==> src/rtl/Noc_parameters.sv <==
// Shared NoC/AXI field widths, flit markers and the control-flit builders
// used by both the packetizer and the receiver-side depacketizer.
package Noc_parameters;

    localparam int Noc_ID_X_Width     = 2;
    localparam int Noc_ID_Y_Width     = 2;
    localparam int Noc_VC_Channel     = 2;
    localparam int Noc_Data_Width     = 32;
    localparam int Noc_Flit_Width     = Noc_Data_Width + 2;
    localparam int Axi_TYPE_Bit       = 2;
    localparam int Axi_LEN_Bit        = 3;
    localparam int Axi_PACK_ORDER_Bit = 2;
    localparam int Noc_Mark_Bit       = 4;

    localparam logic [Noc_Mark_Bit-1:0] Noc_Head_H = 4'hA;
    localparam logic [Noc_Mark_Bit-1:0] Noc_Head_E = 4'h5;
    localparam logic [Noc_Mark_Bit-1:0] Noc_Tail_H = 4'hC;
    localparam logic [Noc_Mark_Bit-1:0] Noc_Tail_E = 4'h3;

    // Bits of the control payload carrying real fields; the rest is zero pad.
    localparam int Ctrl_Used_Bit = 2 * Noc_Mark_Bit + 2 * (Noc_ID_X_Width + Noc_ID_Y_Width)
                                 + Axi_TYPE_Bit + Axi_PACK_ORDER_Bit + Axi_LEN_Bit;
    localparam int Less_Byte     = Noc_Data_Width - Ctrl_Used_Bit;

    typedef logic [Noc_ID_X_Width-1:0]     noc_x_t;
    typedef logic [Noc_ID_Y_Width-1:0]     noc_y_t;
    typedef logic [Axi_TYPE_Bit-1:0]       axi_type_t;
    typedef logic [Axi_LEN_Bit-1:0]        axi_len_t;
    typedef logic [Axi_PACK_ORDER_Bit-1:0] pkt_order_t;
    typedef logic [Noc_Data_Width-1:0]     noc_data_t;
    typedef logic [Noc_Flit_Width-1:0]     flit_t;

    typedef enum logic [1:0] {PKT_IDLE, PKT_HEAD, PKT_BODY, PKT_TAIL} pkt_state_e;

    function automatic flit_t make_ctrl_flit(
        input logic [1:0]              flags,
        input logic [Noc_Mark_Bit-1:0] mark_h,
        input logic [Noc_Mark_Bit-1:0] mark_e,
        input noc_x_t                  src_x,
        input noc_y_t                  src_y,
        input noc_x_t                  dst_x,
        input noc_y_t                  dst_y,
        input axi_type_t               pkt_type,
        input pkt_order_t              order,
        input axi_len_t                len
    );
        return {flags, mark_h, src_x, src_y, dst_x, dst_y, pkt_type, order, len,
                mark_e, {Less_Byte{1'b0}}};
    endfunction

    function automatic flit_t make_head_flit(
        input noc_x_t     src_x,
        input noc_y_t     src_y,
        input noc_x_t     dst_x,
        input noc_y_t     dst_y,
        input axi_type_t  pkt_type,
        input pkt_order_t order,
        input axi_len_t   len
    );
        return make_ctrl_flit(2'b10, Noc_Head_H, Noc_Head_E, src_x, src_y, dst_x, dst_y,
                              pkt_type, order, len);
    endfunction

    function automatic flit_t make_tail_flit(
        input noc_x_t     src_x,
        input noc_y_t     src_y,
        input noc_x_t     dst_x,
        input noc_y_t     dst_y,
        input axi_type_t  pkt_type,
        input pkt_order_t order,
        input axi_len_t   len
    );
        return make_ctrl_flit(2'b01, Noc_Tail_H, Noc_Tail_E, src_x, src_y, dst_x, dst_y,
                              pkt_type, order, len);
    endfunction

endpackage

==> src/rtl/Noc_flit_interface.sv <==
// Per-VC valid/ready flit channel between a local port and a router input.
interface Noc_flit_interface;
    import Noc_parameters::*;

    logic [Noc_VC_Channel-1:0]                     valid;
    logic [Noc_VC_Channel-1:0][Noc_Flit_Width-1:0] flit;
    logic [Noc_VC_Channel-1:0]                     ready;

    modport sender   (output valid, output flit, input ready);
    modport receiver (input valid, input flit, output ready);
endinterface

==> src/rtl/noc_packetizer.sv <==
// Builds header/body/tail NoC packets from a request plus data beats on one VC.
// Latency: header one cycle after request accept; body beats pass through combinationally.
// Backpressure: VC ready stalls any state cycle-for-cycle; header/tail held until accepted.
module noc_packetizer
    import Noc_parameters::*;
#(
    parameter logic [Noc_ID_X_Width-1:0] X_ID   = '0,
    parameter logic [Noc_ID_Y_Width-1:0] Y_ID   = '0,
    parameter int unsigned               VC_SEL = 0
) (
    input  logic                          noc_clk,
    input  logic                          noc_rst,
    input  logic                          req_valid,
    output logic                          req_ready,
    input  logic [Noc_ID_X_Width-1:0]     req_dest_x,
    input  logic [Noc_ID_Y_Width-1:0]     req_dest_y,
    input  logic [Axi_TYPE_Bit-1:0]       req_type,
    input  logic [Axi_LEN_Bit-1:0]        req_len,
    input  logic                          dat_valid,
    output logic                          dat_ready,
    input  logic [Noc_Data_Width-1:0]     dat,
    Noc_flit_interface.sender             noc_sender_if,
    output logic                          busy,
    output logic                          pkt_sent
);

    localparam int VC_IW = (Noc_VC_Channel > 1) ? $clog2(Noc_VC_Channel) : 1;
    localparam logic [VC_IW-1:0] VC_IDX = VC_IW'(VC_SEL);

    pkt_state_e state;
    axi_len_t   beat_cnt;
    pkt_order_t order;
    noc_x_t     dst_x_q;
    noc_y_t     dst_y_q;
    axi_type_t  type_q;
    axi_len_t   len_q;
    flit_t      ctrl_flit_q;
    logic       vc_ready;

    assign vc_ready = noc_sender_if.ready[VC_IDX];

    // ctrl_flit_q is rebuilt on entry to HEAD and TAIL so both control flits come from a flop.
    always_ff @(posedge noc_clk) begin
        if (noc_rst) begin
            state       <= PKT_IDLE;
            beat_cnt    <= '0;
            order       <= '0;
            dst_x_q     <= '0;
            dst_y_q     <= '0;
            type_q      <= '0;
            len_q       <= '0;
            ctrl_flit_q <= '0;
        end else begin
            case (state)
                PKT_IDLE: begin
                    if (req_valid) begin
                        dst_x_q     <= req_dest_x;
                        dst_y_q     <= req_dest_y;
                        type_q      <= req_type;
                        len_q       <= req_len;
                        beat_cnt    <= req_len;
                        ctrl_flit_q <= make_head_flit(X_ID, Y_ID, req_dest_x, req_dest_y,
                                                      req_type, order, req_len);
                        state       <= PKT_HEAD;
                    end
                end
                PKT_HEAD: begin
                    if (vc_ready) begin
                        state <= PKT_BODY;
                    end
                end
                PKT_BODY: begin
                    if (dat_valid && vc_ready) begin
                        if (beat_cnt == '0) begin
                            ctrl_flit_q <= make_tail_flit(X_ID, Y_ID, dst_x_q, dst_y_q,
                                                          type_q, order, len_q);
                            state       <= PKT_TAIL;
                        end else begin
                            beat_cnt <= beat_cnt - 1'b1;
                        end
                    end
                end
                PKT_TAIL: begin
                    if (vc_ready) begin
                        order <= order + 1'b1;
                        state <= PKT_IDLE;
                    end
                end
                default: state <= PKT_IDLE;
            endcase
        end
    end

    always_comb begin
        noc_sender_if.valid = '0;
        noc_sender_if.flit  = '0;
        case (state)
            PKT_HEAD, PKT_TAIL: begin
                noc_sender_if.valid[VC_IDX] = 1'b1;
                noc_sender_if.flit[VC_IDX]  = ctrl_flit_q;
            end
            PKT_BODY: begin
                noc_sender_if.valid[VC_IDX] = dat_valid;
                noc_sender_if.flit[VC_IDX]  = {2'b00, dat};
            end
            default: ;
        endcase
    end

    assign req_ready = (state == PKT_IDLE);
    assign dat_ready = (state == PKT_BODY) && vc_ready;
    assign busy      = (state != PKT_IDLE);
    assign pkt_sent  = (state == PKT_TAIL) && vc_ready;

endmodule

==> src/flat_wrapper.sv <==
// flat-port wrapper written by rule: the top's interface ports become plain ports
module noc_packetizer_flat import Noc_parameters::*;
#(
    parameter logic [Noc_ID_X_Width-1:0] X_ID   = '0,
    parameter logic [Noc_ID_Y_Width-1:0] Y_ID   = '0,
    parameter int unsigned               VC_SEL = 0
)
  (noc_clk, noc_rst, req_valid, req_ready, req_dest_x, req_dest_y, req_type, req_len, dat_valid, dat_ready, dat, busy, pkt_sent, noc_sender_if_valid, noc_sender_if_flit, noc_sender_if_ready);
  Noc_flit_interface noc_sender_if_i ();
  input  logic noc_clk;
  input  logic noc_rst;
  input  logic req_valid;
  output logic req_ready;
  input  logic [Noc_ID_X_Width-1:0] req_dest_x;
  input  logic [Noc_ID_Y_Width-1:0] req_dest_y;
  input  logic [Axi_TYPE_Bit-1:0] req_type;
  input  logic [Axi_LEN_Bit-1:0] req_len;
  input  logic dat_valid;
  output logic dat_ready;
  input  logic [Noc_Data_Width-1:0] dat;
  output logic busy;
  output logic pkt_sent;
  output wire logic [$bits(noc_sender_if_i.valid)-1:0] noc_sender_if_valid;
  output wire logic [$bits(noc_sender_if_i.flit)-1:0] noc_sender_if_flit;
  input wire logic [$bits(noc_sender_if_i.ready)-1:0] noc_sender_if_ready;
  assign noc_sender_if_valid = noc_sender_if_i.valid;
  assign noc_sender_if_flit = noc_sender_if_i.flit;
  assign noc_sender_if_i.ready = noc_sender_if_ready;
  noc_packetizer #(.X_ID(X_ID), .Y_ID(Y_ID), .VC_SEL(VC_SEL)) u_core (.noc_clk(noc_clk), .noc_rst(noc_rst), .req_valid(req_valid), .req_ready(req_ready), .req_dest_x(req_dest_x), .req_dest_y(req_dest_y), .req_type(req_type), .req_len(req_len), .dat_valid(dat_valid), .dat_ready(dat_ready), .dat(dat), .noc_sender_if(noc_sender_if_i), .busy(busy), .pkt_sent(pkt_sent));
endmodule
==> config.mk <==
export PLATFORM = asap7
export DESIGN_NAME = noc_packetizer_flat
export DESIGN_NICKNAME = d
export VERILOG_FILES = /design/src/rtl/Noc_parameters.sv /design/src/rtl/Noc_flit_interface.sv /design/src/rtl/noc_packetizer.sv /design/src/flat_wrapper.sv
export SDC_FILE = /design/constraint.sdc
export NUM_CORES = 1
export LEC_CHECK = 0
export ABC_AREA = 1
export BUFFER_PORTS_ARGS = -buffer_cell BUFx2_ASAP7_75t_R
export CAP_MARGIN = 20
export CELL_PAD_IN_SITES_DETAIL_PLACEMENT = 0
export CELL_PAD_IN_SITES_GLOBAL_PLACEMENT = 1
export CORE_MARGIN = 1
export CORE_UTILIZATION = 35
export CORNER = WC
export CTS_BUF_LIST = BUFx4_ASAP7_75t_R BUFx8_ASAP7_75t_R BUFx16f_ASAP7_75t_R
export CTS_CLUSTER_DIAMETER = 5
export DETAILED_ROUTE_END_ITERATION = 12
export GPL_TIMING_DRIVEN = 1
export PLACE_DENSITY_LB_ADDON = 0.1
export SYNTH_ARGS = -nofsm -noshare
export SYNTH_HDL_FRONTEND = slang
export SYNTH_SLANG_ARGS = --single-unit
export TNS_END_PERCENT = 20
==> constraint.sdc <==
# times in ps, capacitances in fF
create_clock -name noc_clk -period 460 [get_ports noc_clk]
set_input_delay 46 -clock noc_clk [delete_from_list [all_inputs] [get_ports noc_clk]]
set_output_delay 46 -clock noc_clk [all_outputs]
set_load 10 [all_outputs]
# --- Yosys cells after proc, flatten, opt, wreduce, memory -nomap -nowiden ---
# Cells that the tools add are included.
totals:
  ff_bits: 50
  output_inout_bits: 74
  inputBits: 47
classes:
  n_reduce_logical: 13
  muxes: 16
  add_sub_neg: 2
  eq_ne: 9
op_table:
  columns: ["op", "count"]
  rows:
  - ["one-hot mux 34 bit (2 select lines)", 2]
  - ["two-way mux 34 bit", 3]
  - ["two-way mux 2 bit", 5]
  - ["two-way mux 3 bit", 3]
  - ["inequality test 2 bit (second input constant)", 4]
  - ["one-hot mux 2 bit (4 select lines)", 1]
  - ["AND reduction 4 bit", 2]
  - ["one-hot mux 3 bit (2 select lines)", 1]
  - ["AND reduction 5 bit", 1]
  - ["equality test 2 bit (second input constant)", 2]
  - ["inequality test 2 x 1 -> 1 bit (second input constant)", 2]
  - ["AND reduction 2 bit", 2]
  - ["nonzero test 2 bit", 2]
  - ["logical AND 1 bit", 3]
  - ["logical NOT 3 bit", 1]
  - ["subtractor 3 x 1 -> 3 bit (second input constant)", 1]
  - ["adder 2 x 1 -> 2 bit (second input constant)", 1]
  - ["equality test 2 x 1 -> 1 bit (second input constant)", 1]
  - ["logical NOT 2 bit", 1]
  - ["one-hot mux 1 bit (2 select lines)", 1]
  - ["OR reduction 2 bit", 1]

# --- Depth between registers and ports, before layout ---
# Gate-level depths: netlist of run 1.
logic_depth:
  depth_word: 4
  depth_mapped: 8
  ltp_nobuf: 7

# --- Worst setup path after synthesis of run 1 ---
# OpenSTA, ideal clock, no wires.
synth_timing:
  path_kind: "reg-to-output"
  from: "reg u_core.state[0]"
  to: "out noc_sender_if_flit[11]"
  slack_ps: 37.5
  arrival_ps: 376.5
  path_stages_with_launch: 4
  t_required_ps: 414.0
  n_path_buf: 1
  path_cell_list: "DFFHQNx1 BUFx2 NOR2x1 AO21x1"
synth_via:
  elab_chain_len: 3
  elab_cells_between_ends: 5
  classes_between: "eq/ne (3); mux (1); reduce/logical (1)"
synth_lines:
  columns: ["element", "line", "rtl"]
  rows:
  - ["start: declaration", "noc_packetizer.sv:30", "pkt_state_e state;"]
  - ["start signal: assignment", "noc_packetizer.sv:45", "state <= PKT_IDLE;"]
  - ["start signal: assignment", "noc_packetizer.sv:64", "state <= PKT_HEAD;"]
  - ["start signal: assignment", "noc_packetizer.sv:69", "state <= PKT_BODY;"]
  - ["equality test 2 x 1 -> 1 bit or equality test 2 bit (tied branches)", "noc_packetizer.sv:97", "case (state)"]
  - ["OR reduction 2 bit", "noc_packetizer.sv:97", null]
  - ["one-hot mux 34 bit (2 select lines) *", "noc_packetizer.sv:97", null]
  - ["end: declaration", "flat_wrapper.sv:24", "output wire logic [$bits(noc_sender_if_i.flit)-1:0] noc_sender_if_flit;"]
# Every way passes the cells marked *; elsewhere a longest branch is shown, timed or not.

# --- Final worst setup path of run 1 ---
layout_timing:
  from: "reg u_core.state[0]"
  to: "out noc_sender_if_flit[20]"
# Same word-level chain as after synthesis.

==> summary.txt, run 1 <==
Outcome
  • Status: finished, final reports clean

Cells and area
  • FF/Latch Area: between 8 and 9 um^2
  • Area Growth Syn to Fin: 20.62%
  • Final core utilization: between 40% and 50%
  • Nets: 391
  • Multi-input logic area: approximately 17 um^2
  • ANT cells: 0
  • Fill count: 528
  • Ratio of cells with drive above 1 in the final layout: 38.08%

STA
  • Fin crit period: 441.6 ps
  • Tcrit/Tclk final: 95.99%
  • Final Skew: just under 5 ps
  • Final count of hold timing violations: 0
  • Slew Limit Fails: 0
  • Max_slew headroom: 57.41%
  • TNS Setup: 0 ps
  • Peak Freq: between 2 and 2.5 GHz
  • Setup-failing EPs final: 0
  • Worst-Margin Slew: 136.3 ps
  • RSZ-0062 raised after global routing: false

Clock tree
  • Skew-Pair Late Insertion Delay: 77 ps
  • Clk sink count: 30
  • CTS tree: done
  • Htree depth: 2
  • Num CTS Buffers: 5
  • Clk buf depth: 2
  • CTS root buf: BUFx4
  • Hold buffer count at CTS: 0
  • CTS clk-pin slew, worst paths: 31 ps

Detailed routing
  • Post-route DRC: 0
  • 1st-iter DRT viols: a little over 50
  • DRT Wirelength: 675 um
  • DR WL/cell: 1.630 um
  • Pre-Repair DR Iteration Count: 3
  • M3 Routed Length: 279 um
  • Vias: 2363
  • Routed Antenna Nets: 0
  • M2 WL: 263 um
  • WL M4: ~67 um
  • DR vias/cell: 5.708

Power and ir drop
  • Leakage power: 430.2 nW
  • Tot Pwr: 0.2040 mW
  • Power Dens Cells: 5304 mW/mm^2
  • Max IR drop VDD: 1388 uV

Global route
  • Via count of the first global-routing pass: 2384
  • Gr ovfl total: 0
  • First-pass GRT wire length: 1.110 mm
  • Global Route Usage Sum: 6.347%
  • Largest net degree at the start of global routing: 20

Yosys
  • Syn Std Cell Area: 31.89 um^2
  • Syn avg cell area: 0.1190 um^2
  • Register area share after synthesis: between 20% and 30%
  • Yosys warning total: 1
  • Yosys cell types: 26
  • Mapped Cells: 268
  • #FFs+latches synth: 30

Floorplanning
  • # rows: 35
  • Die Height: 11.54 um
  • Die W: 11.54 um
  • I/O pin cnt: 121
  • Starting Density: a little over a third
  • Core Region: around 90 um^2
  • DIE AREA: 133.3 um^2

Min path
  • HP Start: noc_rst
  • Hold WC Path Type: input pin to flip-flop

Worst setup path
  • Critical Path Source Type: flip-flop
  • WP data arrival: 396 ps
  • CP required: about 410 ps
  • Crit-path slowest cell: DFFHQNx2
  • CP bufs+invs: 2
  • Crit path cell chain: NAND2x2 > INVx4 > AO22x1 > BUFx2
  • Cell family with most CP delay: flip-flops
  • Worst Path Class, Setup: flip-flop to primary output
  • Worst R2R Start: u_core.state[0]
  • Critical Path End Type: primary output
  • CP peak stage delay: 122 ps
  • Max Fanout on Critical Path: 19
  • Worst Setup SP: u_core.state[0]

Placement
  • RePlAce Congestion: 0.5155
  • Post-DP HPWL: 549 um
  • Port-buffer cells: between 80 and 90

Job
  • Max_cap viols: 0
synthesized netlist by cell type (all sizes together):
master	number	share of area (%)
AND2	2	0.55
AND3	18	4.9
AO21	5	1.4
AO22	13	5.3
AOI21	17	6.2
BUF	61	15
DFFHQN	30	27
INV	27	4.1
NAND2	15	4.5
NAND3	15	8.0
NOR2	12	3.5
NOR3	1	0.50
OA21	5	1.6
OA211	8	2.9
OAI21	36	13
TIELO	1	0.14
XOR2	2	1.0
worst register-to-register path, stage by stage, from the launching register on:
cell	delay, ps
DFFHQNx2	122
NAND2x2	52
INVx4	39
NAND2x2	46
BUFx2	73
NAND3x1	29
AOI21x1	20
worst paths after layout:
check,endpoint,slack [ps],depth (start not counted)
worst min register to register,u_core.ctrl_flit_q[22],93,3
worst max-delay path,noc_sender_if_flit[20],18,4
worst max register to register,u_core.ctrl_flit_q[22],58,6
worst min-delay path,u_core.beat_cnt[1],2,2
per-layer routing:
layer,vias up,track usage (%),share of wire [%]
M7,-,0,0
M6,0,0,0
M5,0,3.417,9.5
M4,76,2.794,9.9
M3,163,10.94,41
M2,1156,14.31,39
M1,968,-,-
report_power, final:
group	internal [mW]	total (mW)	switching (mW)
logic	0.0259	0.0945	0.0683
registers	0.0689	0.0727	0.00375
clock network	0.0162	0.0368	0.0206
cells in the final DEF, fill, tap and decap left out, types with 4 or more instances in the layout:
cell type / synthesis / layout
AOI21x1: 17 / 17
TIELOx1: 1 / 35
INVx2: 3 / 4
OA21x2: 5 / 5
AND3x1: 18 / 17
DFFHQNx1: 30 / 29
BUFx4: 0 / 5
NAND2x1: 13 / 13
AO22x1: 13 / 13
OA211x2: 8 / 8
BUFx2: 56 / 93
OAI21x1: 36 / 36
NOR2x1: 11 / 11
INVx1: 22 / 22
NAND3x1: 14 / 14
AO21x1: 5 / 5
what timing repair did:
| action | in CTS | in global routing |
|---|---|---|
| setup buffers | 0 | 2 |
| setup endpoints to repair | 1 | 24 |
| pin swaps | 0 | 0 |
| gates resized for setup | 1 | 3 |
| cloned | 0 | 0 |
per-stage QoR:
stage / worst slack [ps] / hold slack [ps] / cells / area (um^2)
floorplan: 37.47 / 64.60 / 302 / 33.37
global placement: 44.80 / 89.81 / 405 / 37.63
detailed placement: 42.75 / 90.29 / 405 / 37.63
CTS: 1.805 / 3.026 / 412 / 38.27
global route: 1.847 / 2.885 / 414 / 38.46
finish: 18.44 / 2.467 / 414 / 38.46
cell families (layout without fill, tap and decap cells):
logic type | after synthesis | after routing | share of synthesized area [%]
buffers and inverters | 88 | 130 | 18.88
AOI/OAI and AO/OA | 84 | 84 | 30.64
and+or+nand+nor | 63 | 63 | 21.90
DFF | 30 | 30 | 27.43
xor gates and xnor gates | 2 | 2 | 1.006
other | 1 | 35 | 0.1372
registers in the layout, indices dropped and copies added (netlist names):
signal	count
u_core.ctrl_flit_q	14
u_core.beat_cnt	3
u_core.len_q	3
u_core.dst_x_q	2
u_core.dst_y_q	2
u_core.order	2
u_core.state	2
u_core.type_q	2
final cells by class:
class	count	share of cell area, %
clock buffer	5	1.327
clock inverter	2	0.3033
inverter	27	3.412
multi-input combinational	149	44.43
sequential	30	22.78
tap	70	5.307
tie	35	3.980
timing repair buffer	96	18.46
Power figures use the tool's default switching activity.
==> run 2, diff against run 1 <==
--- a/constraint.sdc
+++ b/constraint.sdc
@@ -3,3 +3,3 @@
 set_input_delay 46 -clock noc_clk [delete_from_list [all_inputs] [get_ports noc_clk]]
 set_output_delay 46 -clock noc_clk [all_outputs]
-set_load 10 [all_outputs]
+set_load 2 [all_outputs]
==> run 2 against run 1 <==
  * Flip-flop and latch count stayed put
  * Core utilization about the same
  * Worst hold slack improved by 4.3 ps
  * Count of clock-buffer cells in the layout rose by 2
  * Critical path type unchanged
  * Combinational power decreased by 32%
  * Highest routed layer unchanged
  * Critical endpoint is now pkt_sent
  * Total power down 11%
  * Die area unchanged
  * First-iteration DRC count shrank 45%
  * Sequential share of layout area is essentially flat
  * Largest cell class unchanged
  * Largest power group is now sequential cells
  * Maximum frequency increased by 2.9%
  * Routed wire length rose by 0.74%
  * Sequential power is essentially flat
==> summary.txt, run 2 (same netlist as run 1, synthesis figures left out) <==
Worst setup path
  • Critical path endpoint: pkt_sent
  • WP data arrival: 383 ps
  • Reg2Reg Setup Slack: 44 ps
  • Worst Path Class, Setup: flip-flop to primary output
  • Worst Setup SP: u_core.state[1]
  • Critical Path Source Type: flip-flop
  • CP required: 414 ps
  • R2r endpoint: u_core.ctrl_flit_q[29]
  • Critical Path End Type: primary output
  • Max Fanout on Critical Path: 19
  • Worst R2R Start: u_core.state[0]
  • Reg2Reg Depth: 6

Detailed routing
  • Pre-Repair DR Iteration Count: 2
  • Routed Antenna Nets: 0
  • Vias: 2375
  • DR vias/cell: 5.751
  • 1st-iter DRT viols: 28
  • DRT Wirelength: 680 um
  • Post-route DRC: 0
  • DR WL/cell: ~1.6 um

STA
  • Setup-failing EPs final: 0
  • Slew Limit Fails: 0
  • Tcrit/Tclk final: between 90 and 100%
  • Final worst slack: 30.83 ps
  • TNS Setup: 0 ps
  • Worst-Margin Slew: ~130 ps
  • Max_slew headroom: 58.73%
  • Final Skew: 4.388 ps
  • RSZ-0062 raised after global routing: false
  • Final count of hold timing violations: 0
  • Peak Freq: 2.330 GHz
  • Fin crit period: between 400 and 500 ps

Clock tree
  • CTS clk-pin slew, worst paths: 31 ps
  • Num CTS Buffers: 5
  • CTS root buf: BUFx4
  • Hold buffer count at CTS: 0
  • Clk buf depth: 2
  • Htree depth: 2
  • Clk sink count: 30
  • CTS tree: done
  • Skew-Pair Late Insertion Delay: 77 ps
  • Post-CTS setup buffers: 0

Cells and area
  • Fin cells: 413
  • Ratio of cells with drive above 1 in the final layout: 37.61%
  • Fill count: 536
  • ANT cells: 0
  • Largest Register: u_core.ctrl_flit_q
  • Largest regs: u_core.ctrl_flit_q (14), u_core.beat_cnt (3), u_core.len_q (3)
  • Area Growth Syn to Fin: 20.67%
  • Commonest non-fill, non-tap cell in the layout: BUFx2
  • Final core utilization: 42.84%
  • Multi-input logic area: 17.09 um^2
  • Nets: 389
  • Most frequent cells in the layout: BUFx2, OAI21x1, TIELOx1, DFFHQNx1, INVx1
  • FF/Latch Area: 8.748 um^2
  • Largest register FFs: 14

Floorplanning
  • Die Height: 11.54 um
  • Starting Density: 35.50%
  • Die W: between 10 and 15 um
  • Core Region: 89.81 um^2
  • I/O pin cnt: 121
  • DIE AREA: 133.3 um^2
  • # rows: 35

Placement
  • Post-DP HPWL: 545.1 um
  • Place WS: slightly below 40 ps
  • RePlAce Congestion: 0.5112
  • Port-buffer cells: 84
  • Placed Cells: 405

Power and ir drop
  • Max IR drop VDD: 1261 uV
  • Clk pwr share: 25.0%
  • Tot Pwr: 0.1822 mW
  • Switching Share: a little over a third
  • Part of the power in registers: 40.0%
  • Combinational power share: 35.0%
  • Switching power: around 0.063 mW
  • P_int: 0.1185 mW
  • Leakage power: 429.6 nW
  • Power Dens Cells: 4735 mW/mm^2

Outcome
  • Status: finished, final reports clean

Global route
  • Largest net degree at the start of global routing: 24
  • First-pass GRT wire length: 1.084 mm
  • Gr ovfl total: 0
  • Global Route Usage Sum: ~6.3%
  • Via count of the first global-routing pass: 2389

Job
  • Max_cap viols: 0

Min path
  • Hold WC Path Type: input pin to flip-flop
==> run 2: cell count changes in the layout (fill, tap and decap cells not counted), sizes merged <==
cell,before,now
INV,29,28
==> run 2: how the worst min path moves through the flow <==
stage | from | endpoint | cells past startpoint
2_1_floorplan | req_len[2] | u_core.beat_cnt[2] | 2
3_3_place_gp | u_core.ctrl_flit_q[22] | u_core.ctrl_flit_q[22] | 3
3_5_place_dp | u_core.ctrl_flit_q[15] | u_core.ctrl_flit_q[15] | 3
4_1_cts | noc_rst | u_core.beat_cnt[1] | 2
5_1_grt | noc_rst | u_core.beat_cnt[1] | 2
6_report | noc_rst | u_core.beat_cnt[1] | 2
==> run 2: area by class of cell <==
class	count	share of cell area (%)
tie cells	35	3.979
multi-input cells	149	44.41
repair buffers	94	18.00
well taps	70	5.305
flip-flops and latches	30	22.74
clock buffers	7	2.046
clock inverters	1	0.1516
inverters	27	3.372
==> run 2: per-layer routing <==
layer / share of wire (%) / vias up / global-route usage [%] / wire length, um
M1: - / 965 / - / -
M2: 39 / 1190 / 13.76 / 264
M3: 42 / 146 / 11.05 / 287
M4: 9.0 / 74 / 2.616 / 61
M5: 9.9 / 0 / 3.571 / 67
M6: 0 / 0 / 0 / 0
M7: 0 / - / 0 / 0
==> run 2: worst max-delay path: stages, from the launching register on <==
cell	delay (ps)
DFFHQNx1	108
INVx2	31
BUFx3	56
AND3x2	70
BUFx2	41
==> run 2: repair_timing <==
item                       4_1_cts  5_1_grt
pin swaps                        0        0
gates resized for setup          1        2
cloned                           0        0
setup endpoints to repair        1       14
==> run 2: stage by stage <==
step	cell area [um^2]	hold slack, ps
after CTS	38.45	7.487
after global routing	38.48	5.294
after floorplan	33.37	64.60
after global placement	37.59	92.52
after detailed placement	37.59	92.77
final	38.48	6.731
==> run 2: power by group through the flow <==
stage | logic (mW) | registers (mW) | clock network [mW]
floorplan | 0.0553 | 0.0748 | 0
global placement | 0.0641 | 0.0751 | 0
detailed placement | 0.0643 | 0.0752 | 0
CTS | 0.0644 | 0.0730 | 0.0467
global route | 0.0680 | 0.0732 | 0.0485
finish | 0.0638 | 0.0729 | 0.0455
